## src/rtl/fetch_unit.sv

```systemverilog
// Instruction fetch: one outstanding imem read at a time, responses buffered with their PC in a prefetch FIFO.
// inst_valid follows rvalid by one cycle; fetching pauses until a FIFO slot is free, redirect flushes everything.

module fifo #(
  parameter int WIDTH = 32,
  parameter int DEPTH = 4
) (
  input  logic                   clk,
  input  logic                   rst,
  input  logic                   flush,
  input  logic                   push_vld,
  input  logic [WIDTH-1:0]       push_dat,
  input  logic                   pop_rdy,
  output logic                   pop_vld,
  output logic [WIDTH-1:0]       pop_dat,
  output logic [$clog2(DEPTH):0] count
);
  localparam int AW = $clog2(DEPTH);

  logic [WIDTH-1:0] mem [DEPTH];
  logic [AW-1:0]    rd_ptr;
  logic [AW-1:0]    wr_ptr;
  logic             do_pop;

  assign pop_vld = (count != '0);
  assign pop_dat = mem[rd_ptr];
  assign do_pop  = pop_vld && pop_rdy;

  // Caller guarantees a free slot before pushing; flush beats any concurrent push/pop.
  always_ff @(posedge clk or negedge rst) begin
    if (!rst) begin
      rd_ptr <= '0;
      wr_ptr <= '0;
      count  <= '0;
      for (int i = 0; i < DEPTH; i++) mem[i] <= '0;
    end else if (flush) begin
      rd_ptr <= '0;
      wr_ptr <= '0;
      count  <= '0;
    end else begin
      if (push_vld) begin
        mem[wr_ptr] <= push_dat;
        wr_ptr      <= wr_ptr + AW'(1);
      end
      if (do_pop) rd_ptr <= rd_ptr + AW'(1);
      case ({push_vld, do_pop})
        2'b10:   count <= count + (AW+1)'(1);
        2'b01:   count <= count - (AW+1)'(1);
        default: ;
      endcase
    end
  end
endmodule

module fetch_unit #(
  parameter logic [15:0] RESET_ADDR = 16'h0000,
  parameter logic [15:0] PC_INC     = 16'd2,
  parameter int          DEPTH      = 4
) (
  input  logic        clk,
  input  logic        rst,
  input  logic        redirect,
  input  logic [15:0] redirect_addr,
  output logic        imem_req,
  output logic [15:0] imem_addr,
  input  logic        imem_gnt,
  input  logic        imem_rvalid,
  input  logic [15:0] imem_rdata,
  output logic        inst_valid,
  output logic [15:0] inst,
  output logic [15:0] inst_pc,
  input  logic        inst_ready
);
  localparam int          AW   = $clog2(DEPTH);
  localparam logic [AW:0] FULL = (AW+1)'(DEPTH);

  typedef enum logic [1:0] {S_IDLE, S_REQ, S_WAIT} state_t;

  typedef struct packed {
    logic [15:0] pc;
    logic [15:0] ins;
  } entry_t;

  state_t      state, state_nxt;
  logic [15:0] fpc, fpc_nxt;
  logic [15:0] req_pc, req_pc_nxt;
  logic        discard, discard_nxt;
  logic        push_vld;
  logic        pop;
  entry_t      push_dat;
  entry_t      head;
  logic [AW:0] count;
  logic [AW:0] count_after;

  assign imem_req  = (state == S_REQ);
  assign imem_addr = fpc;
  assign inst      = head.ins;
  assign inst_pc   = head.pc;
  assign pop       = inst_valid && inst_ready;
  assign push_vld  = (state == S_WAIT) && imem_rvalid && !discard && !redirect;
  assign push_dat  = '{pc: req_pc, ins: imem_rdata};

  always_comb begin
    count_after = count;
    case ({push_vld, pop})
      2'b10:   count_after = count + (AW+1)'(1);
      2'b01:   count_after = count - (AW+1)'(1);
      default: ;
    endcase
  end

  fifo #(
    .WIDTH ($bits(entry_t)),
    .DEPTH (DEPTH)
  ) u_fifo (
    .clk      (clk),
    .rst      (rst),
    .flush    (redirect),
    .push_vld (push_vld),
    .push_dat (push_dat),
    .pop_rdy  (inst_ready),
    .pop_vld  (inst_valid),
    .pop_dat  (head),
    .count    (count)
  );

  always_ff @(posedge clk or negedge rst) begin
    if (!rst) begin
      state   <= S_IDLE;
      fpc     <= RESET_ADDR;
      req_pc  <= '0;
      discard <= 1'b0;
    end else begin
      state   <= state_nxt;
      fpc     <= fpc_nxt;
      req_pc  <= req_pc_nxt;
      discard <= discard_nxt;
    end
  end

  always_comb begin
    state_nxt   = state;
    fpc_nxt     = fpc;
    req_pc_nxt  = req_pc;
    discard_nxt = discard;
    case (state)
      S_IDLE: begin
        if (redirect)           fpc_nxt   = redirect_addr;
        else if (count < FULL)  state_nxt = S_REQ;
      end
      S_REQ: begin
        if (redirect) begin
          fpc_nxt = redirect_addr;
          // A granted request still returns data; mark it stale rather than lose track of it.
          if (imem_gnt) begin
            discard_nxt = 1'b1;
            state_nxt   = S_WAIT;
          end else begin
            state_nxt   = S_IDLE;
          end
        end else if (imem_gnt) begin
          req_pc_nxt = fpc;
          fpc_nxt    = fpc + PC_INC;
          state_nxt  = S_WAIT;
        end
      end
      S_WAIT: begin
        if (imem_rvalid) begin
          discard_nxt = 1'b0;
          if (redirect) begin
            fpc_nxt   = redirect_addr;
            state_nxt = S_IDLE;
          end else if (count_after < FULL) begin
            state_nxt = S_REQ;
          end else begin
            state_nxt = S_IDLE;
          end
        end else if (redirect) begin
          discard_nxt = 1'b1;
          fpc_nxt     = redirect_addr;
        end
      end
      default: state_nxt = S_IDLE;
    endcase
  end
endmodule
```

## config.mk

```make
export PLATFORM = ihp-sg13g2
export DESIGN_NAME = fetch_unit
export DESIGN_NICKNAME = d
export VERILOG_FILES = /design/src/rtl/fetch_unit.sv
export SDC_FILE = /design/constraint.sdc
export NUM_CORES = 1
export LEC_CHECK = 0
export ABC_AREA = 0
export BUFFER_PORTS_ARGS = -buffer_cell sg13g2_buf_4
export CORE_UTILIZATION = 50
export DETAILED_ROUTE_END_ITERATION = 6
export PLACE_DENSITY_LB_ADDON = 0.05
export SYNTH_ARGS = -nofsm -noshare
export SYNTH_HDL_FRONTEND = slang
export SYNTH_HIERARCHICAL = 1
export SYNTH_SLANG_ARGS = --single-unit
```

## constraint.sdc

```tcl
create_clock -name clk -period 1.8 [get_ports clk]
set_clock_uncertainty 0.2 [all_clocks]
set_input_delay 0.09 -clock clk [delete_from_list [all_inputs] [get_ports clk]]
set_output_delay 0.09 -clock clk [all_outputs]
set_load 0.03 [all_outputs]
```

==> results of run 1 <==
## layout by cell type, fill, tap and decap left out, types with 2 or more instances in the layout
cell,count
a21o_1,2
a21oi_1,7
a22oi_1,8
and2_1,8
and3_1,6
and4_1,5
buf_1,56
buf_16,16
buf_2,21
buf_4,90
buf_8,40
dfrbpq_1,170
dlygate4sd3_1,44
inv_1,29
mux2_1,135
mux2_2,4
mux4_1,32
nand2_1,22
nand2b_1,8
nand2b_2,2
nand3_1,7
nand3b_1,7
nand4_1,7
nor2_1,17
nor2_2,2
nor2b_1,3
nor3_1,12
nor3_2,3
nor4_1,6
o21ai_1,26
xnor2_1,3
xor2_1,3
## cell families after synthesis
| group | after synthesis |
|---|---|
| muxes | 171 |
| xor gates and xnor gates | 6 |
| DFF | 170 |
| buffers and inverters | 54 |
| and+or+nand+nor | 119 |
| AOI/OAI and AO/OA | 44 |
## registers in the layout (all words and copies together), names as in the netlist
register,flops
u_fifo/mem,128
discard,1
u_fifo/rd_ptr,2
u_fifo/wr_ptr,2
req_pc,16
state,2
u_fifo/count,3
imem_addr,16
## power groups by stage
| stage | logic, uW | clock network, uW | registers [uW] |
|---|---|---|---|
| global route | 2180 | 4090 | 6380 |
| detailed placement | 1950 | 0 | 6360 |
| floorplan | 1060 | 0 | 6320 |
| CTS | 2060 | 3920 | 6310 |
| finish | 2030 | 3890 | 6310 |
| global placement | 1940 | 0 | 6330 |
## worst min-delay path by stage
stage,startpoint,endpoint,slack [ns],cells after the start
after global placement,imem_rvalid,discard$_DFFE_PN0P_,0.06,2
after floorplan,imem_rvalid,discard$_DFFE_PN0P_,-0.03,1
after global routing,imem_rdata[15],u_fifo/mem[15]$_DFFE_PN0P_,0.07,3
after CTS,imem_rvalid,state[1]$_DFFE_PN0P_,0.06,3
final,imem_rvalid,state[1]$_DFFE_PN0P_,0.08,3
after detailed placement,imem_rvalid,discard$_DFFE_PN0P_,0.06,2
## stage by stage
stage | setup WS, ns | utilization | cell area [um2] | total power [uW]
after global routing | 0.00114 | 0.646 | 18200 | 12700
after detailed placement | 0.0402 | 0.564 | 15900 | 8310
final | 0.0819 | 0.646 | 18200 | 12200
after global placement | 0.107 | 0.564 | 15900 | 8270
after CTS | 0.0312 | 0.645 | 18200 | 12300
after floorplan | 0.150 | - | 14400 | 7380
## per-layer routing
| metal | vias to the layer above | wire [um] | track usage |
|---|---|---|---|
| Metal1 | 2721 | - | - |
| Metal2 | 2519 | 14100 | 0.212 |
| Metal3 | 76 | 11800 | 0.139 |
| Metal4 | 0 | 401 | 0 |
| Metal5 | - | 0 | 0 |
## critical path, stage by stage
cell           delay, ns
dlygate4sd3_1       0.35
buf_4               0.10
buf_1               0.15
buf_1               0.16
a21oi_1             0.08
nor2b_1             0.15
buf_2               0.16
nand3_1             0.09
dlygate4sd3_1       0.40
nand4_1             0.05
## what timing repair did
action | in CTS | in global routing
gates resized for setup | 0 | 4
setup endpoints to repair | 0 | 60
hold buffers | 44 | 0
hold endpoints to repair | 109 | 0
setup buffers | 0 | 1
## area by class of cell
class | instances | area (um2)
sequential | 170 | 8330
inverter | 20 | 111
clock buffer | 49 | 1500
multi-input combinational | 340 | 5430
fill | 1231 | 9970
timing repair buffer | 218 | 2790
clock inverter | 10 | 54.4
==> flow_summary.json, run 1 <==
{
  "dp.cells": 703,
  "r2r_slack_ns": 0.08,
  "fin_crit_sh": 0.954,
  "cts_sinks": 170,
  "hold_path.class": "input pin to register",
  "antenna_found_initial": 0,
  "p_switching_uw": 2590,
  "routed_via_density": 6.59,
  "fin_crit_ns": 1.72,
  "drc": 0,
  "yosysTopAreaCell": "dfrbpq_1",
  "dominantRegCellSynth": "dfrbpq_1",
  "drive_gt1_frac": 0.223,
  "cp_data_arrival_time_ns": 1.77,
  "yosys.area_share.simple": 0.0804,
  "critPathMaxFanout": 7,
  "die_w_um": 205,
  "pwr-share-clk": 0.318,
  "coreArea_um2": 28200,
  "num_tap_cells": 0,
  "synth_seq_cells": 170,
  "relSlewSlack": 0.887,
  "p_seq_frac": 0.516,
  "power.density_nw_per_um2": 671,
  "synth-xor-area-share": 0.00605,
  "reg2regPathDepth": 7,
  "postRouteAntennaNets": 0,
  "area_growth_pct": 26.4,
  "synth.distinct_cells": 37,
  "p_sw_frac": 0.212,
  "antenna_cells": 0,
  "whs_ns": 0.0754,
  "initial_core_util": 0.511,
  "gp_congestion": 0.489,
  "die_h_um": 205,
  "root_buffer": "buf_8",
  "clkLatencyLatePin_ns": 0.37,
  "die_area_um2": 41900,
  "r2r_end": "imem_addr[9]$_DFFE_PN0P_",
  "cp.required_ns": 1.85,
  "cts_htree_levels": 5,
  "io_buffers": 87,
  "cts_buffers": 49,
  "tns_ns": 0,
  "setup_viol": 0,
  "fp-row-count": 44,
  "ys_seq_area_frac": 0.578,
  "synth_area_um2": 14400,
  "wl_um": 26300,
  "via_count": 5316,
  "slew_viol_final": 0,
  "fmax_mhz": 582,
  "grt_max_degree": 17,
  "yosys_warnings": 4,
  "synth_compound_area_frac": 0.0296,
  "p_leak_uw": 0.786,
  "rsz0062_at_grt": "no",
  "yosysTopAreaCellShare": 0.578,
  "clk_path_buf_depth": 3,
  "synth_nets": 602,
  "cts_tree": "done",
  "crit_end": "imem_addr[15]$_DFFE_PN0P_",
  "grt_pass1_wl_um": 41400,
  "tightest_slew_ns": 0.284,
  "detailed_place_hpwl_um": 19200,
  "maxCapViolations": 0,
  "grt_usage": 0.0859,
  "fin_cells": 807,
  "first_pass_iters": 6,
  "combinationalPowerShare": 0.166,
  "detail_route.wl_per_cell_um": 32.5,
  "overflow": 0,
  "cp-end-kind": "register",
  "synth_comb_area_leader": "multiplexers",
  "ir_drop_mv": 8.00,
  "critical_path.startpoint_type": "input pin",
  "ios": 88,
  "grt_pass1_vias": 5836,
  "drt_iter0_markers": 264,
  "p_int_uw": 9640,
  "drv_fanout": 1,
  "synthTopCellsByCount": "170 x dfrbpq_1, 135 x mux2_1, 32 x mux4_1, 26 x o21ai_1, 22 x nand2_1",
  "critical_path_class": "input pin to register",
  "synth_most_common_cell": "dfrbpq_1",
  "violations": "fanout limit",
  "status": "finished with violations",
  "reg2reg_from": "state[0]$_DFFE_PN0P_",
  "fin_nets": 837,
  "synthMuxAreaShare": 0.260,
  "clk_pin_slew_worst_paths_ns": 0.03,
  "synth_top_cells_by_area": "dfrbpq_1 58%, mux2_1 17%, mux4_1 8.5%",
  "worstSetupStartpoint": "redirect",
  "hold_viol_final": 0,
  "synth.avg_cell_area_um2": 25.5,
  "netlist_instances": 564
}
(Power assumes the default switching activity.)
==> run 2, diff against run 1 <==
--- a/config.mk
+++ b/config.mk
@@ -6,5 +6,5 @@
 export NUM_CORES = 1
 export LEC_CHECK = 0
-export ABC_AREA = 0
+export ABC_AREA = 1
 export BUFFER_PORTS_ARGS = -buffer_cell sg13g2_buf_4
 export CORE_UTILIZATION = 50
==> constraint.sdc (replaced) <==
create_clock -name clk -period 1.8 [get_ports clk]
set_clock_uncertainty 0.2 [all_clocks]
set_input_delay 0.09 -clock clk [delete_from_list [all_inputs] [get_ports clk]]
set_output_delay 0.09 -clock clk [all_outputs]
set_load 0.1 [all_outputs]
==> run 2 against run 1 <==
  * The run still ends with fanout limit unresolved
  * Synthesized cell count grew 58%
  * Area after synthesis up 3.5%
  * Sequential share of layout area decreased by 0.66 points
  * Hold slack worse by 0.0047 ns
  * Count of clock-buffer cells in the layout grew 1
  * Critical path depth shrank 5
  * First-iteration DRC count grew 17%
  * Non-clock buffer count up 51
  * Combinational power increased by 77%
  * Die area is 2.9% higher
  * Sequential cell count unchanged
  * Setup slack lost 0.037 ns
==> flow_summary.json, run 2 <==
{
  "wl_um": 29600,
  "antenna_found_initial": 0,
  "clk_pin_slew_worst_paths_ns": 0.03,
  "drt_iter0_markers": 308,
  "p_seq_frac": 0.456,
  "synth_seq_cells": 170,
  "status": "finished with violations",
  "io_buffers": 87,
  "combinationalPowerShare": 0.261,
  "area_growth_pct": 24.1,
  "via_count": 7125,
  "yosysTopAreaCell": "dfrbpq_1",
  "tightest_slew_ns": 0.311,
  "relSlewSlack": 0.876,
  "die_area_um2": 43100,
  "num_tap_cells": 0,
  "fin_crit_sh": 0.975,
  "die_h_um": 208,
  "grt_max_degree": 17,
  "pwr-share-clk": 0.283,
  "grt_pass1_vias": 7319,
  "drive_gt1_frac": 0.172,
  "synth_area_um2": 14900,
  "detail_route.wl_per_cell_um": 25.5,
  "gp_congestion": 0.501,
  "netlist_instances": 891,
  "synth_nets": 929,
  "critPathMaxFanout": 8,
  "fin_total_pwr_uw": 13800,
  "fin_nets": 1189,
  "routed_via_density": 6.14,
  "top_register": "u_fifo/mem",
  "placed_area_um2": 16200,
  "violations": "fanout limit",
  "drc": 0,
  "ios": 88,
  "overflow": 0,
  "nFillCells": 1494,
  "critical_path.startpoint_type": "register",
  "largest_reg_flops": 128,
  "clk_path_buf_depth": 3,
  "detailed_place_hpwl_um": 22000,
  "grt_pass1_wl_um": 46500,
  "initial_core_util": 0.508,
  "slew_viol_final": 0,
  "mostFrequentLayoutCells": "239 x nand2_1, 165 x dfrbpq_1, 163 x o21ai_1, 101 x buf_1, 93 x buf_4",
  "synthTopCellsByCount": "239 x nand2_1, 170 x dfrbpq_1, 163 x o21ai_1, 79 x a21oi_1, 63 x inv_1",
  "p_leak_uw": 0.808,
  "post-route-cell-area_um2": 18500,
  "antenna_cells": 0,
  "grt_usage": 0.0915,
  "cp.required_ns": 1.51,
  "ys_seq_area_frac": 0.559,
  "yosys_warnings": 4,
  "p_switching_uw": 4100,
  "postRouteAntennaNets": 0,
  "rsz0062_at_grt": "yes",
  "root_buffer": "buf_8",
  "hold_path.class": "input pin to register",
  "first_pass_iters": 5,
  "hold_viol_final": 0,
  "whs_ns": 0.0707,
  "fmax_mhz": 570,
  "synth.distinct_cells": 30,
  "maxCapViolations": 0,
  "cts_sinks": 170,
  "p_sw_frac": 0.297,
  "cp_data_arrival_time_ns": 1.46,
  "clkLatencyLatePin_ns": 0.37,
  "p_int_uw": 9700,
  "ir_drop_mv": 17.4,
  "critical_path_class": "register to primary output",
  "cts_tree": "done",
  "fin_crit_ns": 1.75,
  "die_w_um": 208,
  "dominantRegCellSynth": "dfrbpq_1",
  "coreArea_um2": 29300,
  "mostFrequentLayoutCell": "nand2_1",
  "setup_viol": 0,
  "yosysTopAreaCellShare": 0.559,
  "synth_top_cells_by_area": "dfrbpq_1 56%, nand2_1 12%, o21ai_1 9.9%",
  "drv_fanout": 1,
  "cp-end-kind": "primary output",
  "synth_most_common_cell": "nand2_1",
  "fp-row-count": 45,
  "power.density_nw_per_um2": 746,
  "cts_htree_levels": 5,
  "synth.avg_cell_area_um2": 16.7,
  "cts_buffers": 49
}
==> run 2: cell count changes in the layout (fill, tap and decap cells not counted), moves of 32 or more <==
cell     delta
inv_1      +43
mux4_1     -32
a21oi_1    +72
buf_1      +45
o21ai_1   +137
nand2_1   +217
mux2_1    -133
a22oi_1    +32
==> run 2: final timing paths <==
kind,slack (ns),endpoint,from,depth (start not counted)
setup reg to reg,0.08,u_fifo/mem[79]$_DFFE_PN0P_,state[1]$_DFFE_PN0P_,11
setup / recovery,0.05,inst_pc[15],u_fifo/rd_ptr[1]$_DFFE_PN0P_,5
min in group asynchronous,0.25,imem_addr[4]$_DFFE_PN0P_,rst,3
hold reg to reg,0.09,req_pc[3]$_DFFE_PN0P_,req_pc[3]$_DFFE_PN0P_,2
hold / removal,0.07,req_pc[1]$_DFFE_PN0P_,imem_gnt,3
max in group asynchronous,0.69,u_fifo/mem[47]$_DFFE_PN0P_,rst,5
==> run 2: power by group through the flow <==
stage / logic [uW] / registers [uW] / clock network [uW]
after CTS: 3590 / 6290 / 3940
final: 3600 / 6290 / 3910
after detailed placement: 3500 / 6330 / 0
after floorplan: 1920 / 6830 / 0
after global placement: 3480 / 6320 / 0
after global routing: 3830 / 6340 / 4120
==> run 2: through the flow <==
stage          setup TNS (ns)  setup slack (ns)  utilization  std cells
2_1_floorplan               0           0.00723            -        891
3_5_place_dp                0            0.0289        0.551       1054
6_report                    0            0.0452        0.631       1160
4_1_cts                     0           0.00851        0.627       1153
3_3_place_gp                0             0.118        0.551       1054
5_1_grt                -0.351           -0.0627        0.631       1160
==> run 2: layer usage <==
layer	up-vias	global-route usage	wire length [um]
Metal2	3381	0.217	15500
Metal4	0	0.000206	430
Metal5	-	0	0
Metal3	105	0.155	13700
Metal1	3639	-	-
==> run 2: cell type report <==
class,count,area [um2],area share
multi-input cells,594,5090,0.275
repair buffers,269,3120,0.169
inverters,67,385,0.0208
clock buffers,50,1510,0.0817
clock inverters,10,54.4,0.00294
flip-flops and latches,170,8340,0.451
==> run 2: cell families after synthesis <==
logic type / after synthesis / share of synthesized area
compound gates: 287 / 0.181
xor+xnor: 3 / 0.00292
buf+inv: 127 / 0.100
flops: 170 / 0.559
mux: 2 / 0.00244
simple gates: 302 / 0.155
==> run 2: critical path, stage by stage, from the launching register on <==
cell and delay, ns:
dfrbpq_1 0.23, inv_1 0.12, buf_1 0.24, a21oi_1 0.08, a22oi_1 0.19, buf_4 0.23
==> run 2: timing repair <==
| item | in CTS | in global routing |
|---|---|---|
| hold endpoints to repair | 124 | 0 |
| setup buffers | 0 | 7 |
| resized for setup | 7 | 15 |
| hold buffers | 39 | 0 |
| pin swaps | 0 | 6 |
| endpoints found under the setup margin | 22 | 119 |
==> run 3, diff against run 2 <==
- GPL_TIMING_DRIVEN: not set -> 0
- SETUP_SLACK_MARGIN: not set -> 0.4
==> run 3 against run 2 <==
  * The run ends with hold timing, fanout limit unresolved
  * Critical path depth rose by 3
  * Final cell count rose by 10%
  * Setup slack got worse by 0.0022 ns
  * Register-to-register slack got worse by 0.04 ns
  * Final area rose by 31%
  * Sequential power rose by 1%
  * Total power rose by 11%
  * First-iteration DRC count rose by 95%
  * Via count rose by 19%
  * Sequential share of layout area fell by 11 points
  * Global-route usage rose by 2.9 points
  * Non-clock buffer count rose by 121
==> flow_summary.json, run 3 (same netlist as run 2, synthesis figures left out) <==
{
  "fin_nets": 1310,
  "setup_viol": 0,
  "power.density_nw_per_um2": 632,
  "clk_pin_slew_worst_paths_ns": 0.03,
  "combinationalPowerShare": 0.326,
  "nFillCells": 911,
  "hold_buffers": 40,
  "metal3_usage": 0.183,
  "antenna_found_initial": 0,
  "multi_input_area_um2": 5630,
  "slew_viol_final": 0,
  "clk_path_buf_depth": 3,
  "fmax_mhz": 569,
  "tightest_slew_ns": 0.273,
  "detail_route.wl_per_cell_um": 34.4,
  "area_growth_pct": 63.1,
  "mostFrequentLayoutCells": "163 x o21ai_1, 163 x dfrbpq_1, 137 x nand2_1, 111 x buf_8, 105 x nand2_2",
  "grt_pass1_wl_um": 58900,
  "whs_ns": -0.0511,
  "coreArea_um2": 29300,
  "critPathMaxFanout": 8,
  "overflow": 0,
  "relSlewSlack": 0.891,
  "cts_htree_levels": 5,
  "pwr-share-clk": 0.261,
  "maxCapViolations": 0,
  "fin_crit_sh": 0.976,
  "finalCoreUtilization": 0.829,
  "grtUsagemetal2": 0.311,
  "wl_um": 44100,
  "routed_via_density": 6.61,
  "p_leak_uw": 0.632,
  "worstSetupStartpoint": "u_fifo/rd_ptr[0]$_DFFE_PN0P_",
  "setup_slack_ns": 0.0430,
  "crit_end": "inst_pc[6]",
  "grt_usage": 0.121,
  "cp_data_arrival_time_ns": 1.47,
  "largest_reg_flops": 128,
  "postRouteAntennaNets": 0,
  "p_int_uw": 10700,
  "critical_path.startpoint_type": "register",
  "antenna_cells": 0,
  "cts_sinks": 170,
  "grt_busiest_layer": "Metal2",
  "violations": "hold timing, fanout limit",
  "fin_crit_ns": 1.76,
  "first_pass_iters": 5,
  "p_seq_frac": 0.413,
  "root_buffer": "buf_8",
  "reg2reg_from": "imem_addr[2]$_DFFE_PN0P_",
  "drt_iter0_markers": 601,
  "use_metal4": 0.00185,
  "hold_path.class": "input pin to register",
  "ir_drop_mv": 17.9,
  "fp-row-count": 45,
  "cp.required_ns": 1.51,
  "drv_fanout": 1,
  "dp_slack_ns": -0.547,
  "critical_path_class": "register to primary output",
  "hold_viol_final": 1,
  "r2r_end": "imem_addr[4]$_DFFE_PN0P_",
  "r2r_slack_ns": 0.04,
  "detailed_place_hpwl_um": 25100,
  "via_count": 8467,
  "gp_congestion": 0.492,
  "rsz0062_at_grt": "yes",
  "die_w_um": 208,
  "cts_buffers": 49,
  "p_switching_uw": 4690,
  "cp-end-kind": "primary output",
  "grt_pass1_vias": 8058,
  "p_sw_frac": 0.305,
  "drive_gt1_frac": 0.368,
  "top_register": "u_fifo/mem",
  "cts_tree": "done",
  "clkLatencyLatePin_ns": 0.37,
  "num_tap_cells": 0,
  "initial_core_util": 0.508,
  "regArea_um2": 8340,
  "io_buffers": 87,
  "die_area_um2": 43100,
  "grt_max_degree": 17,
  "die_h_um": 208,
  "drc": 0,
  "status": "finished with violations",
  "reg2regPathDepth": 17,
  "ios": 88
}
[run 3: cell types whose count changed in the layout (fill, tap and decap cells not counted), moves of 24 or more]
cell | before | now
nand2_1 | 239 | 137
nand2_2 | 3 | 105
buf_16 | 16 | 104
buf_8 | 38 | 111
buf_4 | 93 | 66
a21oi_1 | 79 | 55
a21oi_2 | 1 | 25
[run 3: critical path, cell delays in order (launching register included)]
cell and delay [ns]:
dfrbpq_1 0.21, buf_8 0.11, buf_16 0.07, buf_8 0.08, buf_16 0.07, buf_16 0.07, a21oi_1 0.09, a22oi_1 0.22
buf_8 0.17
[run 3: repair_timing]
item                                    in CTS  in global routing
endpoints found under the setup margin     197                196
hold endpoints to repair                   100                  1
resized for setup                          328                157
setup buffers                               66                 48
pin swaps                                   57                 64
[run 3: worst min path at each step]
| stage | from | to | depth (start not counted) |
|---|---|---|---|
| finish | imem_rvalid | u_fifo/wr_ptr[0]$_DFFE_PN0P_ | 7 |
| global route | imem_rvalid | u_fifo/wr_ptr[0]$_DFFE_PN0P_ | 7 |
| CTS | imem_rvalid | u_fifo/wr_ptr[0]$_DFFE_PN0P_ | 7 |
| detailed placement | imem_gnt | req_pc[1]$_DFFE_PN0P_ | 2 |
| global placement | redirect_addr[1] | imem_addr[1]$_DFFE_PN0P_ | 3 |
| floorplan | redirect | u_fifo/rd_ptr[0]$_DFFE_PN0P_ | 1 |
[run 3: power groups by stage]
stage	combinational [uW]	sequential (uW)	clock, uW
after CTS	4420	6310	3940
after detailed placement	3610	6350	0
after floorplan	1990	6840	0
after global routing	5240	6380	4160
final	5010	6350	4010
after global placement	3520	6350	0
[run 3: final cells by class]
type,count,area share
Buffer,60,0.0831
Clock buffer,50,0.0622
Clock inverter,10,0.00224
Inverter,67,0.0175
Multi-Input combinational cell,594,0.232
Sequential cell,170,0.343
Timing Repair Buffer,330,0.260
[run 3: through the flow]
| stage | cells | TNS, ns | power (uW) | hold WS (ns) | cell area (um2) |
|---|---|---|---|---|---|
| after floorplan | 891 | 0 | 8830 | -0.0513 | 15300 |
| after global placement | 978 | 0 | 9870 | 0.0660 | 16600 |
| after detailed placement | 1067 | -43.63 | 9960 | 0.0644 | 17200 |
| after CTS | 1233 | 0 | 14700 | -0.0682 | 22500 |
| after global routing | 1281 | -0.106 | 15800 | -0.0691 | 24300 |
| final | 1281 | 0 | 15400 | -0.0511 | 24300 |
[run 3: metal layers]
metal	wire length (um)	share of wire
Metal3	17700	0.40
Metal4	2620	0.059
Metal5	40	0.00091
Metal2	23800	0.54
